### config.mk
export PLATFORM = ihp-sg13g2
export DESIGN_NAME = mu0_core
export DESIGN_NICKNAME = d
export VERILOG_FILES = /design/src/rtl/mu0_pkg.sv /design/src/rtl/mu0_alu.sv /design/src/rtl/mu0_core.sv
export SDC_FILE = /design/constraint.sdc
export NUM_CORES = 1
export LEC_CHECK = 0
export BUFFER_PORTS_ARGS = -buffer_cell sg13g2_buf_1
export CAP_MARGIN = 20
export CELL_PAD_IN_SITES_DETAIL_PLACEMENT = 0
export CELL_PAD_IN_SITES_GLOBAL_PLACEMENT = 1
export CORE_MARGIN = 20
export CORE_UTILIZATION = 35
export DETAILED_ROUTE_END_ITERATION = 12
export PLACE_DENSITY = 0.72
export SYNTH_ARGS = -nofsm -noshare
export SYNTH_HDL_FRONTEND = slang
export SYNTH_SLANG_ARGS = --single-unit
### constraint.sdc
create_clock -name clk -period 5.5 [get_ports clk]
set_clock_uncertainty 0.2 [all_clocks]
set_input_delay 1.1 -clock clk [delete_from_list [all_inputs] [get_ports clk]]
set_output_delay 1.1 -clock clk [all_outputs]
set_load 0.02 [all_outputs]
### src/rtl/mu0_pkg.sv
// Shared definitions for the MU0 accumulator core: state encoding, opcodes,
// ALU function select and small opcode-classification helpers.
package mu0_pkg;

  typedef enum logic [2:0] {
    IDLE      = 3'd0,
    FETCH     = 3'd1,
    DECODE    = 3'd2,
    EXECUTE   = 3'd3,
    WRITEBACK = 3'd4,
    HALT      = 3'd5
  } state_t;

  localparam logic [3:0] OP_LDA = 4'h0;
  localparam logic [3:0] OP_STO = 4'h1;
  localparam logic [3:0] OP_ADD = 4'h2;
  localparam logic [3:0] OP_SUB = 4'h3;
  localparam logic [3:0] OP_JMP = 4'h4;
  localparam logic [3:0] OP_JGE = 4'h5;
  localparam logic [3:0] OP_JNE = 4'h6;
  localparam logic [3:0] OP_STP = 4'h7;

  typedef enum logic [1:0] {
    ALU_PASS = 2'd0,
    ALU_ADD  = 2'd1,
    ALU_SUB  = 2'd2
  } aluFn_t;

  // Opcodes that read an operand from memory and finish in WRITEBACK.
  function automatic logic isMemRead(input logic [3:0] op);
    return (op == OP_LDA) || (op == OP_ADD) || (op == OP_SUB);
  endfunction

  function automatic aluFn_t aluFnOf(input logic [3:0] op);
    case (op)
      OP_ADD:  return ALU_ADD;
      OP_SUB:  return ALU_SUB;
      default: return ALU_PASS;
    endcase
  endfunction

endpackage

### src/rtl/mu0_alu.sv
// MU0 datapath arithmetic: pass-through, add or subtract of two 16-bit
// operands, wrapping modulo 2^16 with no flags.
module mu0_alu
  import mu0_pkg::*;
(
  input  logic [1:0]  fn,
  input  logic [15:0] a,
  input  logic [15:0] b,
  output logic [15:0] y
);

  // Select the accumulator result for LDA/ADD/SUB.
  always_comb begin
    y = b;
    case (fn)
      ALU_ADD: y = a + b;
      ALU_SUB: y = a - b;
      default: y = b;
    endcase
  end

endmodule

### src/rtl/mu0_core.sv
// MU0 accumulator processor: 6-state control FSM with pc/acc/ir registers.
// A hold input freezes the core in IDLE/FETCH/EXECUTE so an external agent
// can own the memory bus; read data already requested is still captured.
module mu0_core
  import mu0_pkg::*;
(
  input  logic        clk,
  input  logic        resetN,
  input  logic        run,
  input  logic        hold,
  output logic        memRq,
  output logic        readNotWrite,
  output logic [15:0] addr,
  output logic [15:0] dataIn,
  input  logic [15:0] dataOut,
  output logic        halted,
  output logic [11:0] pc,
  output logic [15:0] acc
);

  state_t      state;
  state_t      nextState;
  logic [15:0] ir;
  logic [15:0] dataInQ;
  logic [15:0] aluY;
  logic [1:0]  aluFn;
  logic [3:0]  op;
  logic [11:0] operand;
  logic [11:0] addrSel;
  logic        storeNow;
  logic        takeJump;

  assign op       = ir[15:12];
  assign operand  = ir[11:0];
  assign aluFn    = aluFnOf(op);
  assign halted   = (state == HALT);
  assign addr     = {4'h0, addrSel};
  assign storeNow = memRq && !readNotWrite;
  // dataIn shows acc only during the STO write cycle and otherwise keeps
  // the last value written, so the bus does not toggle between accesses.
  assign dataIn   = storeNow ? acc : dataInQ;
  assign takeJump = (op == OP_JMP) ||
                    ((op == OP_JGE) && !acc[15]) ||
                    ((op == OP_JNE) && (acc != '0));

  mu0_alu uAlu (
    .fn (aluFn),
    .a  (acc),
    .b  (dataOut),
    .y  (aluY)
  );

  // Next-state and bus decode from the current state, ir and hold.
  always_comb begin
    nextState    = state;
    memRq        = 1'b0;
    readNotWrite = 1'b1;
    addrSel      = pc;
    case (state)
      IDLE: begin
        if (!hold && run) nextState = FETCH;
      end
      FETCH: begin
        if (!hold) begin
          memRq     = 1'b1;
          nextState = DECODE;
        end
      end
      DECODE: begin
        nextState = EXECUTE;
      end
      EXECUTE: begin
        addrSel = operand;
        if (!hold) begin
          if (isMemRead(op)) begin
            memRq     = 1'b1;
            nextState = WRITEBACK;
          end else if (op == OP_STO) begin
            memRq        = 1'b1;
            readNotWrite = 1'b0;
            nextState    = FETCH;
          end else if (op == OP_STP) begin
            nextState = HALT;
          end else begin
            nextState = FETCH;
          end
        end
      end
      WRITEBACK: begin
        addrSel   = operand;
        nextState = FETCH;
      end
      HALT: begin
        nextState = HALT;
      end
      default: begin
        nextState = IDLE;
      end
    endcase
  end

  // State and architectural registers; hold freezes pc/acc/ir updates.
  always_ff @(posedge clk or negedge resetN) begin
    if (!resetN) begin
      state   <= IDLE;
      pc      <= '0;
      acc     <= '0;
      ir      <= '0;
      dataInQ <= '0;
    end else begin
      state <= nextState;
      if ((state == FETCH) && !hold) pc <= pc + 12'd1;
      if (state == DECODE) ir <= dataOut;
      if ((state == EXECUTE) && !hold && takeJump) pc <= operand;
      if (storeNow) dataInQ <= acc;
      if (state == WRITEBACK) acc <= aluY;
    end
  end

endmodule
; ---- Word level (Yosys, flattened, before mapping)
; Index checks and enable logic that the tools add are counted.
[op_classes]
add_sub_neg = 3
eq_ne = 17
n_mux = 22
n_reduce_logical = 20
[op_table]
columns = cell, n
row1 = 2-to-1 mux 12 bit, 3
row2 = case mux 16 bit (2 select lines), 1
row3 = 2-to-1 mux 3 bit, 6
row4 = case mux 3 bit (6 select lines), 1
row5 = adder 16 bit, 1
row6 = "== test 4 x 3 -> 1 bit, second input constant", 4
row7 = 2-to-1 mux 16 bit, 1
row8 = nonzero test 16 bit, 1
row9 = subtractor 16 bit, 1
row10 = "adder 12 x 1 -> 12 bit, second input constant", 1
row11 = "== test 4 x 2 -> 1 bit, second input constant", 2
row12 = 2-to-1 mux 1 bit, 8
row13 = logical AND 1 bit, 7
row14 = "== test 3 x 2 -> 1 bit, second input constant", 2
row15 = "== test 3 bit, second input constant", 2
row16 = "!= test 2 bit, second input constant", 3
row17 = "== test 4 x 1 -> 1 bit, second input constant", 1
row18 = zero test 4 bit, 1
row19 = logical OR 1 bit, 4
row20 = case mux 2 bit (2 select lines), 1
row21 = "== test 3 x 1 -> 1 bit, second input constant", 1
row22 = zero test 1 bit, 3
row23 = zero test 3 bit, 1
row24 = AND reduction 3 bit, 1
row25 = 5 further kinds, 5
[word_totals]
ff_bits = 63
in_bits = 20
out_inout_bits = 63

; ---- Depth between registers and ports, before layout
; Gate-level depths: netlist (run 1).
[depth]
word_depth = 9
ltp_mapped = 16
ltp_nobuf = 12

; ---- By module
; From an unflattened synthesis (run 1), not the netlist that was laid out.
[hier_totals]
hier_cells = 539
hier_area_um2 = 8478.3
[by_module_without_submodules]
columns = mod, n_inst, cells_per_inst, area_per_inst_um2, seq_area_each_um2
row1 = mu0_core, 1, 247, 5370.6, 3086.3
row2 = mu0_alu, 1, 292, 3107.7, 0.0

; ---- Worst setup path after synthesis (run 1)
; No wires, ideal clock.
[synth_path]
path_type = in2out
startpoint = in hold
endpoint = out dataIn[0]
arrival_time_ns = 2.036
setup_slack_ns = 2.164
stages = 6
cell_sequence = nand2b_1 -> nor3_1 -> nand2_1 -> buf_1 -> buf_1 -> o21ai_1
[synth_between]
elab_chain_cells = 5
word_cells_on_any_way = 8
[synth_lines]
columns = element, line_no
row1 = start: declaration, mu0_core.sv:10  ; input logic hold,
row2 = 2-to-1 mux 1 bit, mu0_core.sv:74  ; if (!hold) begin
row3 = 2-to-1 mux 1 bit, mu0_core.sv:59  ; case (state)
row4 = via readNotWrite, mu0_core.sv:12  ; output logic readNotWrite,
row5 = zero test 1 bit, mu0_core.sv:38  ; assign storeNow = memRq && !readNotWrite;
row6 = logical AND 1 bit, mu0_core.sv:38
row7 = 2-to-1 mux 16 bit, n/a
row8 = end: declaration, mu0_core.sv:14  ; output logic [15:0] dataIn,
; The timed path passes the listed nets, and every way through them passes these cells.

; ---- Worst setup path in the final report (run 1)
[layout_path]
startpoint = in hold
endpoint = out dataIn[5]
[layout_between]
elab_chain_cells = 5
word_cells_on_any_way = 8
[layout_lines]
columns = element, line_no
row1 = 2-to-1 mux 1 bit, mu0_core.sv:74
row2 = 2-to-1 mux 1 bit, mu0_core.sv:59
row3 = zero test 1 bit, mu0_core.sv:38
row4 = logical AND 1 bit *, mu0_core.sv:38
row5 = 2-to-1 mux 16 bit *, n/a
; Every way passes the cells marked *; elsewhere a longest branch is shown, timed or not.

==> summary.md, run 1 <==
| Metric | Value |
|---|---|
| Fmax | `256.3 MHz` |
| CTS Buffer Depth | `2` |
| CTS buffer count | `17` |
| Post-synth top flop | `dfrbpq_1` |
| Sequential share of power | `37.8%` |
| Synth area leaders | `dfrbpq_1 (35%), mux2_1 (8.2%), o21ai_1 (7.1%)` |
| Critical Path AT | `2.60 ns` |
| Rel. slew slack | `71.33%` |
| Share of the synthesized area in the top cell type | `34.69%` |
| Max-slew violations | `0` |
| Rows | `41` |
| Worst-margin pin slew | `0.7188 ns` |
| Area share of and/or/nand/nor cells after synthesis | `25.84%` |
| Final count of hold timing violations | `0` |
| Highest routed layer | `Metal5` |
| Syn Area/Cell | `13.90 µm²` |
| CTS tree | `done` |
| Antenna violations before repair | `0` |
| Post-route setup TNS | `0 ns` |
| Commonest non-fill, non-tap cell in the layout | `buf_1` |
| Vias in the first global route | `4794` |
| Leakage | `956.4 nW` |
| Unrepaired setup endpoints after global routing | `no` |
| Post-layout min period | `3.901 ns` |
| IO buf count | `78` |
| Worst Path Required | `4.20 ns` |
| Min-Delay Path Class | `flip-flop to flip-flop` |
| GRT Util Overall | `7.370%` |
| # Post-CTS Setup Buffers | `0` |
| Main combinational cell family by area after synthesis | `simple AND/OR/NAND/NOR gates` |
| Die ar. | `0.03978 mm²` |
| Final ANT Viol Nets | `0` |
| Clock slew at reported path FFs | `0.03 ns` |
| Critical path launch point type | `input pin` |
| Detailed placement HPWL | `16980 µm` |
| Core Region | `0.02462 mm²` |
| Die Wd | `199.4 µm` |
| Htree depth | `4` |
| Most frequent cells in the layout | `buf_1 (140), o21ai_1 (70), dfrbpq_1 (63)` |
| Post-cts resize count | `0` |
| Comb pwr share | `39.8%` |
| Max-cap viol count | `0` |
| Total grt overflow | `0` |
| Starting Density | `36.14%` |
| Multi-input logic area | `0.005048 mm²` |
| CTS root buf | `buf_8` |
| Layout area overhead | `13.30%` |
| Internal | `1.763 mW` |
| Final setup fails | `0` |
| Post-Synthesis Cell Area | `0.008898 mm²` |
| Tap Cells | `0` |
| # IOs | `83` |
| XOR/XNOR Fraction of Synth Area | `5.384%` |
| Clk pwr share | `22.4%` |
| DRT Wirelength | `21850 µm` |
| Initial drt markers | `296` |
| Drc violations | `0` |
| Metal4 Routed Length | `948 µm` |
| First-pass GRT wire length | `33470 µm` |
| Sw frac | `35.12%` |
| Metal3 WL | `10110 µm` |
| Layout Cells excl Fill | `732` |
| Yosys cell types | `35` |
| Critical path endpoint category | `output port` |
| Pwr Density | `269.8 mW/mm²` |
| Max-fanout violation count | `1` |
| Mapped Cells | `640` |
| Max VDD drop | `0.003849 V` |
| Max FO, Critical Path | `8` |
| Post-synthesis compound-gate area fraction | `17.35%` |
| Cell taking the most area after synthesis | `dfrbpq_1` |
| Fin crit share | `70.93%` |
| Wire length per cell | `29.85 µm` |
| Ys Warns | `1` |
| Die height | `199.4 µm` |
| Overall via count from detail_route | `4823` |
| Share of cells above drive strength 1 | `3.415%` |
| Metal2 Wirelength | `10780 µm` |
| Clk sinks | `63` |
| Run status | `finished, violations left` |
| Hold_buf cts | `0` |
| Drt first pass iters | `4` |
| FF+latch count, synth | `63` |
| Ant. Diodes | `0` |
| Fin Hold WS | `0.09008 ns` |
| Dpl cells | `714` |
| Psw | `0.9551 mW` |
| Largest net degree at the start of global routing | `17` |
| Worst Setup Path Type | `input pin to output port` |
| Violated checks | `max-fanout violations` |
| Fillcell total | `1560` |
| Nets | `753` |
| Register area | `0.003086 mm²` |
| Clock Latency Late Sink | `0.29 ns` |
| Vias per inst | `6.589` |
| Sequential share of the synthesized area | `34.69%` |
| RePlAce Congestion | `0.4936` |
| Post-synthesis mux area share | `8.157%` |
## worst paths after layout
path / from / to / slack [ns] / cells after the start
min reg2reg: dataInQ[14]$_DFF_PN0_ / dataInQ[14]$_DFF_PN0_ / 0.09 / 2
min: dataInQ[14]$_DFF_PN0_ / dataInQ[14]$_DFF_PN0_ / 0.09 / 2
max reg2reg: ir[13]$_DFFE_PN0P_ / acc[14]$_DFFE_PN0P_ / 2.54 / 15
max: hold / dataIn[5] / 1.60 / 8
min in group asynchronous: resetN / dataInQ[12]$_DFF_PN0_ / 0.90 / 1
max in group asynchronous: resetN / pc[3]$_DFFE_PN0P_ / 3.17 / 5
## power groups by stage
stage	logic [mW]	registers [mW]	clock network, mW
after detailed placement	1.08	1.03	0
after CTS	1.09	1.03	0.620
after global placement	1.06	1.03	0
final	1.08	1.03	0.609
after global routing	1.19	1.05	0.640
after floorplan	0.811	1.01	0
## cells in the mapped netlist, types with 18 or more instances
master,instances
nand3_1,24
a21oi_1,42
nor3_1,29
mux2_1,40
nor2_1,48
o21ai_1,70
inv_1,27
nand2_1,53
a221oi_1,18
buf_1,48
xnor2_1,19
dfrbpq_1,63
## flip-flops by register name, summed over array words and instances (netlist names)
| name | count |
|---|---|
| acc | 16 |
| dataInQ | 16 |
| ir | 16 |
| pc | 12 |
| state | 3 |
## cells by family after synthesis
group | Yosys count
muxes | 40
other | 1
AOI/OAI and AO/OA | 153
and+or+nand+nor | 254
xor gates and xnor gates | 33
buffers and inverters | 96
DFF | 63
## worst max-delay path, cell delays in order
cell      delay [ns]
buf_1           0.09
nand2b_1        0.18
nor3_1          0.19
nand2_1         0.35
buf_1           0.24
buf_1           0.17
o21ai_1         0.14
buf_1           0.16
## layer usage
| metal | global-route usage (%) | vias to the layer above |
|---|---|---|
| Metal4 | 0.4276 | 2 |
| Metal1 | - | 2457 |
| Metal5 | 0 | - |
| Metal2 | 17.54 | 2217 |
| Metal3 | 12.14 | 147 |
## cell type report
class / instances / share of cell area (%)
Multi-Input combinational cell: 480 / 50.07
Timing Repair Buffer: 140 / 10.08
Tie cell: 4 / 0.2880
Inverter: 27 / 1.458
Clock inverter: 1 / 0.05400
Sequential cell: 63 / 30.62
Clock buffer: 17 / 7.433
## per-stage QoR
step	utilization (%)	instance area, µm²	worst slack (ns)	total power [mW]
final	40.94	10080	1.599	2.719
after global routing	40.94	10080	1.406	2.881
after CTS	40.94	10080	1.589	2.739
after detailed placement	37.87	9326	1.594	2.116
after global placement	37.87	9326	1.697	2.092
after floorplan	-	8920	2.164	1.822
Note: power is estimated with default switching activity, not from simulation.
==> inputs of run 2 (changes only) <==
==> constraint.sdc (replaced) <==
create_clock -name clk -period 3.8 [get_ports clk]
set_clock_uncertainty 0.2 [all_clocks]
set_input_delay 0.76 -clock clk [delete_from_list [all_inputs] [get_ports clk]]
set_output_delay 0.76 -clock clk [all_outputs]
set_load 0.02 [all_outputs]
==> run 2 against run 1 <==
- the flow still finishes with violations (max-fanout violations)
- clock-buffer cell count did not move
- sequential power rose by 44%
- die area did not move
- combinational power rose by 46%
- non-clock buffer count fell by 1
- via count rose by 0.10%
- flip-flop and latch count did not move
- highest routed layer unchanged
- clock power rose by 44%
- critical path type is now input pin to flip-flop
- register-to-register slack got worse by 1.7 ns
- routed wire length rose by 0.67%
- sequential share of layout area barely moved
==> summary.md, run 2 (synthesis results as in run 1) <==
| Metric | Value |
|---|---|
| Max VDD drop | `0.009168 V` |
| Clk sinks | `63` |
| First-pass GRT wire length | `33970 µm` |
| Final ANT Viol Nets | `0` |
| Reg2Reg Depth | `15` |
| Antenna violations before repair | `0` |
| Top flop regs | `acc (16), dataInQ (16), ir (16)` |
| Wire length per cell | `30.09 µm` |
| Die Wd | `199.4 µm` |
| Vias in the first global route | `4867` |
| Max-cap viol count | `0` |
| RePlAce Congestion | `0.5053` |
| Run status | `finished, violations left` |
| Final core utilization | `40.92%` |
| CTS Buffer Depth | `2` |
| CTS buffer count | `17` |
| Commonest non-fill, non-tap cell in the layout | `buf_1` |
| Placed Area | `0.009321 mm²` |
| Htree depth | `4` |
| Initial drt markers | `351` |
| Critical Path AT | `3.09 ns` |
| CTS tree | `done` |
| Hold Path Depth | `2` |
| Rows | `41` |
| GRT Util Overall | `7.530%` |
| Total grt overflow | `0` |
| Worst Setup Path Type | `input pin to flip-flop` |
| Worst Path Required | `3.76 ns` |
| Final count of hold timing violations | `0` |
| Drt first pass iters | `4` |
| Die ar. | `0.03978 mm²` |
| Vias per inst | `6.605` |
| Drc violations | `0` |
| Core Region | `0.02462 mm²` |
| Largest net degree at the start of global routing | `17` |
| CTS root buf | `buf_8` |
| Fmax | `320.0 MHz` |
| Unrepaired setup endpoints after global routing | `no` |
| Leakage | `949.6 nW` |
| Layout area overhead | `13.23%` |
| # IOs | `83` |
| Nets | `752` |
| Max FO, Critical Path | `8` |
| IO buf count | `78` |
| Hold_buf cts | `0` |
| Post-route setup TNS | `0 ns` |
| Fin crit share | `82.24%` |
| Clock slew at reported path FFs | `0.03 ns` |
| Clock Latency Late Sink | `0.30 ns` |
| Violated checks | `max-fanout violations` |
| Pwr Density | `390.9 mW/mm²` |
| Overall via count from detail_route | `4828` |
| Tap Cells | `0` |
| Starting Density | `36.14%` |
| DRT Wirelength | `22000 µm` |
| Critical path launch point type | `input pin` |
| Ant. Diodes | `0` |
| Worst-margin pin slew | `0.6370 ns` |
| Fin area | `0.01008 mm²` |
| Final setup fails | `0` |
| Post-layout min period | `3.125 ns` |
| Detailed placement HPWL | `17440 µm` |
| Max-slew violations | `0` |
| Post-cts resize count | `0` |
| Rel. slew slack | `74.59%` |
| # Post-CTS Setup Buffers | `0` |
| Max-fanout violation count | `1` |
| Most frequent cells in the layout | `buf_1 (138), o21ai_1 (70), dfrbpq_1 (63)` |
| Share of cells above drive strength 1 | `3.557%` |
| Min-Delay Path Class | `flip-flop to flip-flop` |
| Die height | `199.4 µm` |
| Critical path endpoint category | `flip-flop` |
-- run 2: cell types whose count changed in the layout (fill, tap and decap cells not counted) --
cell	delta
buf_2	+1
buf_1	-2
-- run 2: final cells by class --
type,instances,area (µm²)
Clock inverter,1,5.443
Tie cell,4,29.03
Timing Repair Buffer,139,1011
Sequential cell,63,3086
Inverter,27,147.0
Clock buffer,17,749.3
Multi-Input combinational cell,480,5048
Fill cell,1590,14550
-- run 2: path summary, 6_finish.rpt --
path                                       from               endpoint  slack, ns
setup / recovery                     dataOut[0]    acc[14]$_DFFE_PN0P_       0.68
hold / removal             dataInQ[2]$_DFF_PN0_   dataInQ[2]$_DFF_PN0_       0.09
setup reg to reg             ir[13]$_DFFE_PN0P_    acc[14]$_DFFE_PN0P_       0.88
hold reg to reg            dataInQ[2]$_DFF_PN0_   dataInQ[2]$_DFF_PN0_       0.09
max in group asynchronous                resetN      pc[3]$_DFFE_PN0P_       2.22
min in group asynchronous                resetN  dataInQ[11]$_DFF_PN0_       0.61
-- run 2: routing by layer --
metal / global-route usage (%) / vias up / wire (µm)
Metal4: 0.2813 / 4 / 954
Metal5: 0 / - / 12
Metal1: - / 2460 / -
Metal3: 12.49 / 153 / 10060
Metal2: 17.97 / 2211 / 10970
-- run 2: worst max-delay path, cell delays in order --
cell and delay, ns:
buf_1 0.13, nor3_2 0.26, buf_1 0.21, a22oi_1 0.20, xnor2_1 0.20, a21o_1 0.16, a221oi_1 0.27, or4_1 0.18
and4_1 0.20, xnor2_1 0.17, mux2_1 0.20, nor3_1 0.09, a221oi_1 0.06
-- run 2: per-stage QoR --
step	setup slack, ns	instances	hold slack [ns]	total power, mW
floorplan	0.9806	643	0.07197	2.638
global placement	0.5190	713	0.08289	3.039
detailed placement	0.4335	713	0.08672	3.069
CTS	0.6990	731	0.09609	3.963
global route	0.5232	731	0.1109	4.182
finish	0.6750	731	0.09254	3.939
-- run 2: where the power goes --
part | internal, mW | switching, mW
Combinational | 0.626 | 0.954
Sequential | 1.30 | 0.184
Clock | 0.630 | 0.248
==> inputs of run 3 (changes only) <==
==> constraint.sdc (replaced) <==
create_clock -name clk -period 3 [get_ports clk]
set_clock_uncertainty 0.2 [all_clocks]
set_input_delay 0.6 -clock clk [delete_from_list [all_inputs] [get_ports clk]]
set_output_delay 0.6 -clock clk [all_outputs]
set_load 0.02 [all_outputs]
==> run 3 against run 2 <==
- the run still ends with max-fanout violations unresolved
- flip-flop and latch count did not move
- sequential power rose by 27%
- via count is 2.5% higher
- critical path depth down 6
- combinational power up 28%
- clock power is 26% higher
- cell count increased by 2.7%
- worst hold slack got worse by 0.0013 ns
- sequential share of layout area shrank 0.45 points
- non-clock buffer count increased by 20
- utilization rose by 0.61 points
- first-iteration DRC count shrank 21%
- critical endpoint is now dataIn[11]
- largest cell class unchanged
- highest routed layer unchanged
==> summary.md, run 3 (synthesis results as in run 1) <==
| Metric | Value |
|---|---|
| Largest net degree at the start of global routing | `17` |
| CTS buffer count | `17` |
| Die Wd | `199.4 µm` |
| Rows | `41` |
| Detailed placement HPWL | `17450 µm` |
| Run status | `finished, violations left` |
| Min-Delay Path Class | `flip-flop to flip-flop` |
| Multi-input logic area | `0.005048 mm²` |
| Pwr Density | `489.4 mW/mm²` |
| Violated checks | `max-fanout violations` |
| Die height | `199.4 µm` |
| Max FO, Critical Path | `8` |
| Delay-heaviest family, CP | `simple AND/OR/NAND/NOR gates` |
| Post-layout min period | `2.736 ns` |
| Tap Cells | `0` |
| Fin crit share | `91.21%` |
| Vias per inst | `6.590` |
| Layout area overhead | `14.93%` |
| Total grt overflow | `0` |
| Commonest non-fill, non-tap cell in the layout | `buf_1` |
| Worst Path Required | `2.20 ns` |
| Layout Cells excl Fill | `751` |
| Critical path launch point type | `input pin` |
| Clk sinks | `63` |
| Most frequent cells in the layout | `buf_1 (155), o21ai_1 (70), dfrbpq_1 (63)` |
| Rel. slew slack | `81.11%` |
| Max-slew violations | `0` |
| Dpl cells | `733` |
| # Post-CTS Setup Buffers | `0` |
| Drc violations | `0` |
| CTS Buffer Depth | `2` |
| Worst path bufs/invs | `3` |
| Final setup fails | `0` |
| Critical path endpoint category | `output port` |
| Core Region | `0.02462 mm²` |
| Die ar. | `0.03978 mm²` |
| Nets | `772` |
| Share of cells above drive strength 1 | `3.862%` |
| Leakage | `949.3 nW` |
| Final ANT Viol Nets | `0` |
| Worst Setup Path Type | `input pin to output port` |
| Max-cap viol count | `0` |
| Fmax | `365.5 MHz` |
| Register area | `0.003086 mm²` |
| CTS root buf | `buf_8` |
| Critical Path AT | `1.94 ns` |
| Vias in the first global route | `4835` |
| Final count of hold timing violations | `0` |
| Htree depth | `4` |
| Worst-margin pin slew | `0.4736 ns` |
| Max-fanout violation count | `1` |
| Top flop regs | `acc (16), dataInQ (16), ir (16)` |
| Overall via count from detail_route | `4949` |
| Unrepaired setup endpoints after global routing | `no` |
| Starting Density | `36.14%` |
| Max VDD drop | `0.004373 V` |
| CTS tree | `done` |
| Clock Latency Late Sink | `0.30 ns` |
| CP cell instances | `buf_1 -> nand2b_1 -> nor3_1 -> nand2_1 -> buf_1 -> o21ai_1 -> buf_1` |
| Most frequent cell on the critical path | `buf_1` |
| Total power after layout | `5.005 mW` |
| IO buf count | `78` |
| First-pass GRT wire length | `33000 µm` |
| Hold_buf cts | `0` |
| # IOs | `83` |
| Post-cts resize count | `0` |
| GRT Util Overall | `7.363%` |
| Initial drt markers | `279` |
| Drt first pass iters | `5` |
| Clock slew at reported path FFs | `0.03 ns` |
| Fillcell total | `1560` |
| Antenna violations before repair | `0` |
| CP max stage delay | `0.35 ns` |
| Ant. Diodes | `0` |
| Wire length per cell | `28.96 µm` |
| RePlAce Congestion | `0.4978` |
| CP max-delay cell | `nand2_1` |
| DRT Wirelength | `21750 µm` |
## run 3: stage by stage
stage | TNS, ns | cell area, µm² | utilization, % | worst slack (ns) | hold WS, ns
after floorplan | 0 | 8920 | - | 0.3406 | 0.07197
after global placement | 0 | 9471 | 38.46 | 0.06251 | 0.08123
after detailed placement | -0.006204 | 9471 | 38.46 | -0.006204 | 0.08300
after CTS | 0 | 10230 | 41.53 | 0.2366 | 0.09128
after global routing | 0 | 10230 | 41.53 | 0.07467 | 0.1092
final | 0 | 10230 | 41.53 | 0.2638 | 0.09128
## run 3: final cells by class
class,count,area share (%)
clock buffer,17,7.328
clock inverter,1,0.05323
inverter,27,1.437
multi-input combinational,480,49.36
sequential,63,30.18
tie,4,0.2839
timing repair buffer,159,11.36
## run 3: path summary, 6_finish.rpt
kind                                    endpoint            startpoint  cells past startpoint  slack, ns
setup / recovery                      dataIn[11]                  hold                      7       0.26
hold / removal              dataInQ[2]$_DFF_PN0_  dataInQ[2]$_DFF_PN0_                      2       0.09
setup reg to reg             acc[14]$_DFFE_PN0P_    ir[14]$_DFFE_PN0P_                     14       0.39
hold reg to reg             dataInQ[2]$_DFF_PN0_  dataInQ[2]$_DFF_PN0_                      2       0.09
max in group asynchronous     acc[1]$_DFFE_PN0P_                resetN                      3       1.55
min in group asynchronous  dataInQ[11]$_DFF_PN0_                resetN                      1       0.44
## run 3: worst register-to-register path, delay by kind of cell, from the launching register on
family / cells / stage delay [ns]
multiplexers: 1 / 0.18
AND/OR/NAND/NOR: 5 / 0.82
XOR/XNOR: 1 / 0.13
AO/OA/AOI/OAI: 5 / 0.59
flip-flops: 1 / 0.20
buffers and inverters: 2 / 0.37
## run 3: metal layers
| metal | up-vias | wire [µm] | global-route usage, % |
|---|---|---|---|
| Metal1 | 2500 | - | - |
| Metal2 | 2295 | 10970 | 17.84 |
| Metal3 | 152 | 9974 | 12.11 |
| Metal4 | 2 | 785 | 0.1350 |
| Metal5 | - | 20 | 0 |
## run 3: where the power goes
| part | switching, mW | internal (mW) |
|---|---|---|
| clock network | 0.308 | 0.798 |
| registers | 0.235 | 1.64 |
| logic | 1.21 | 0.810 |
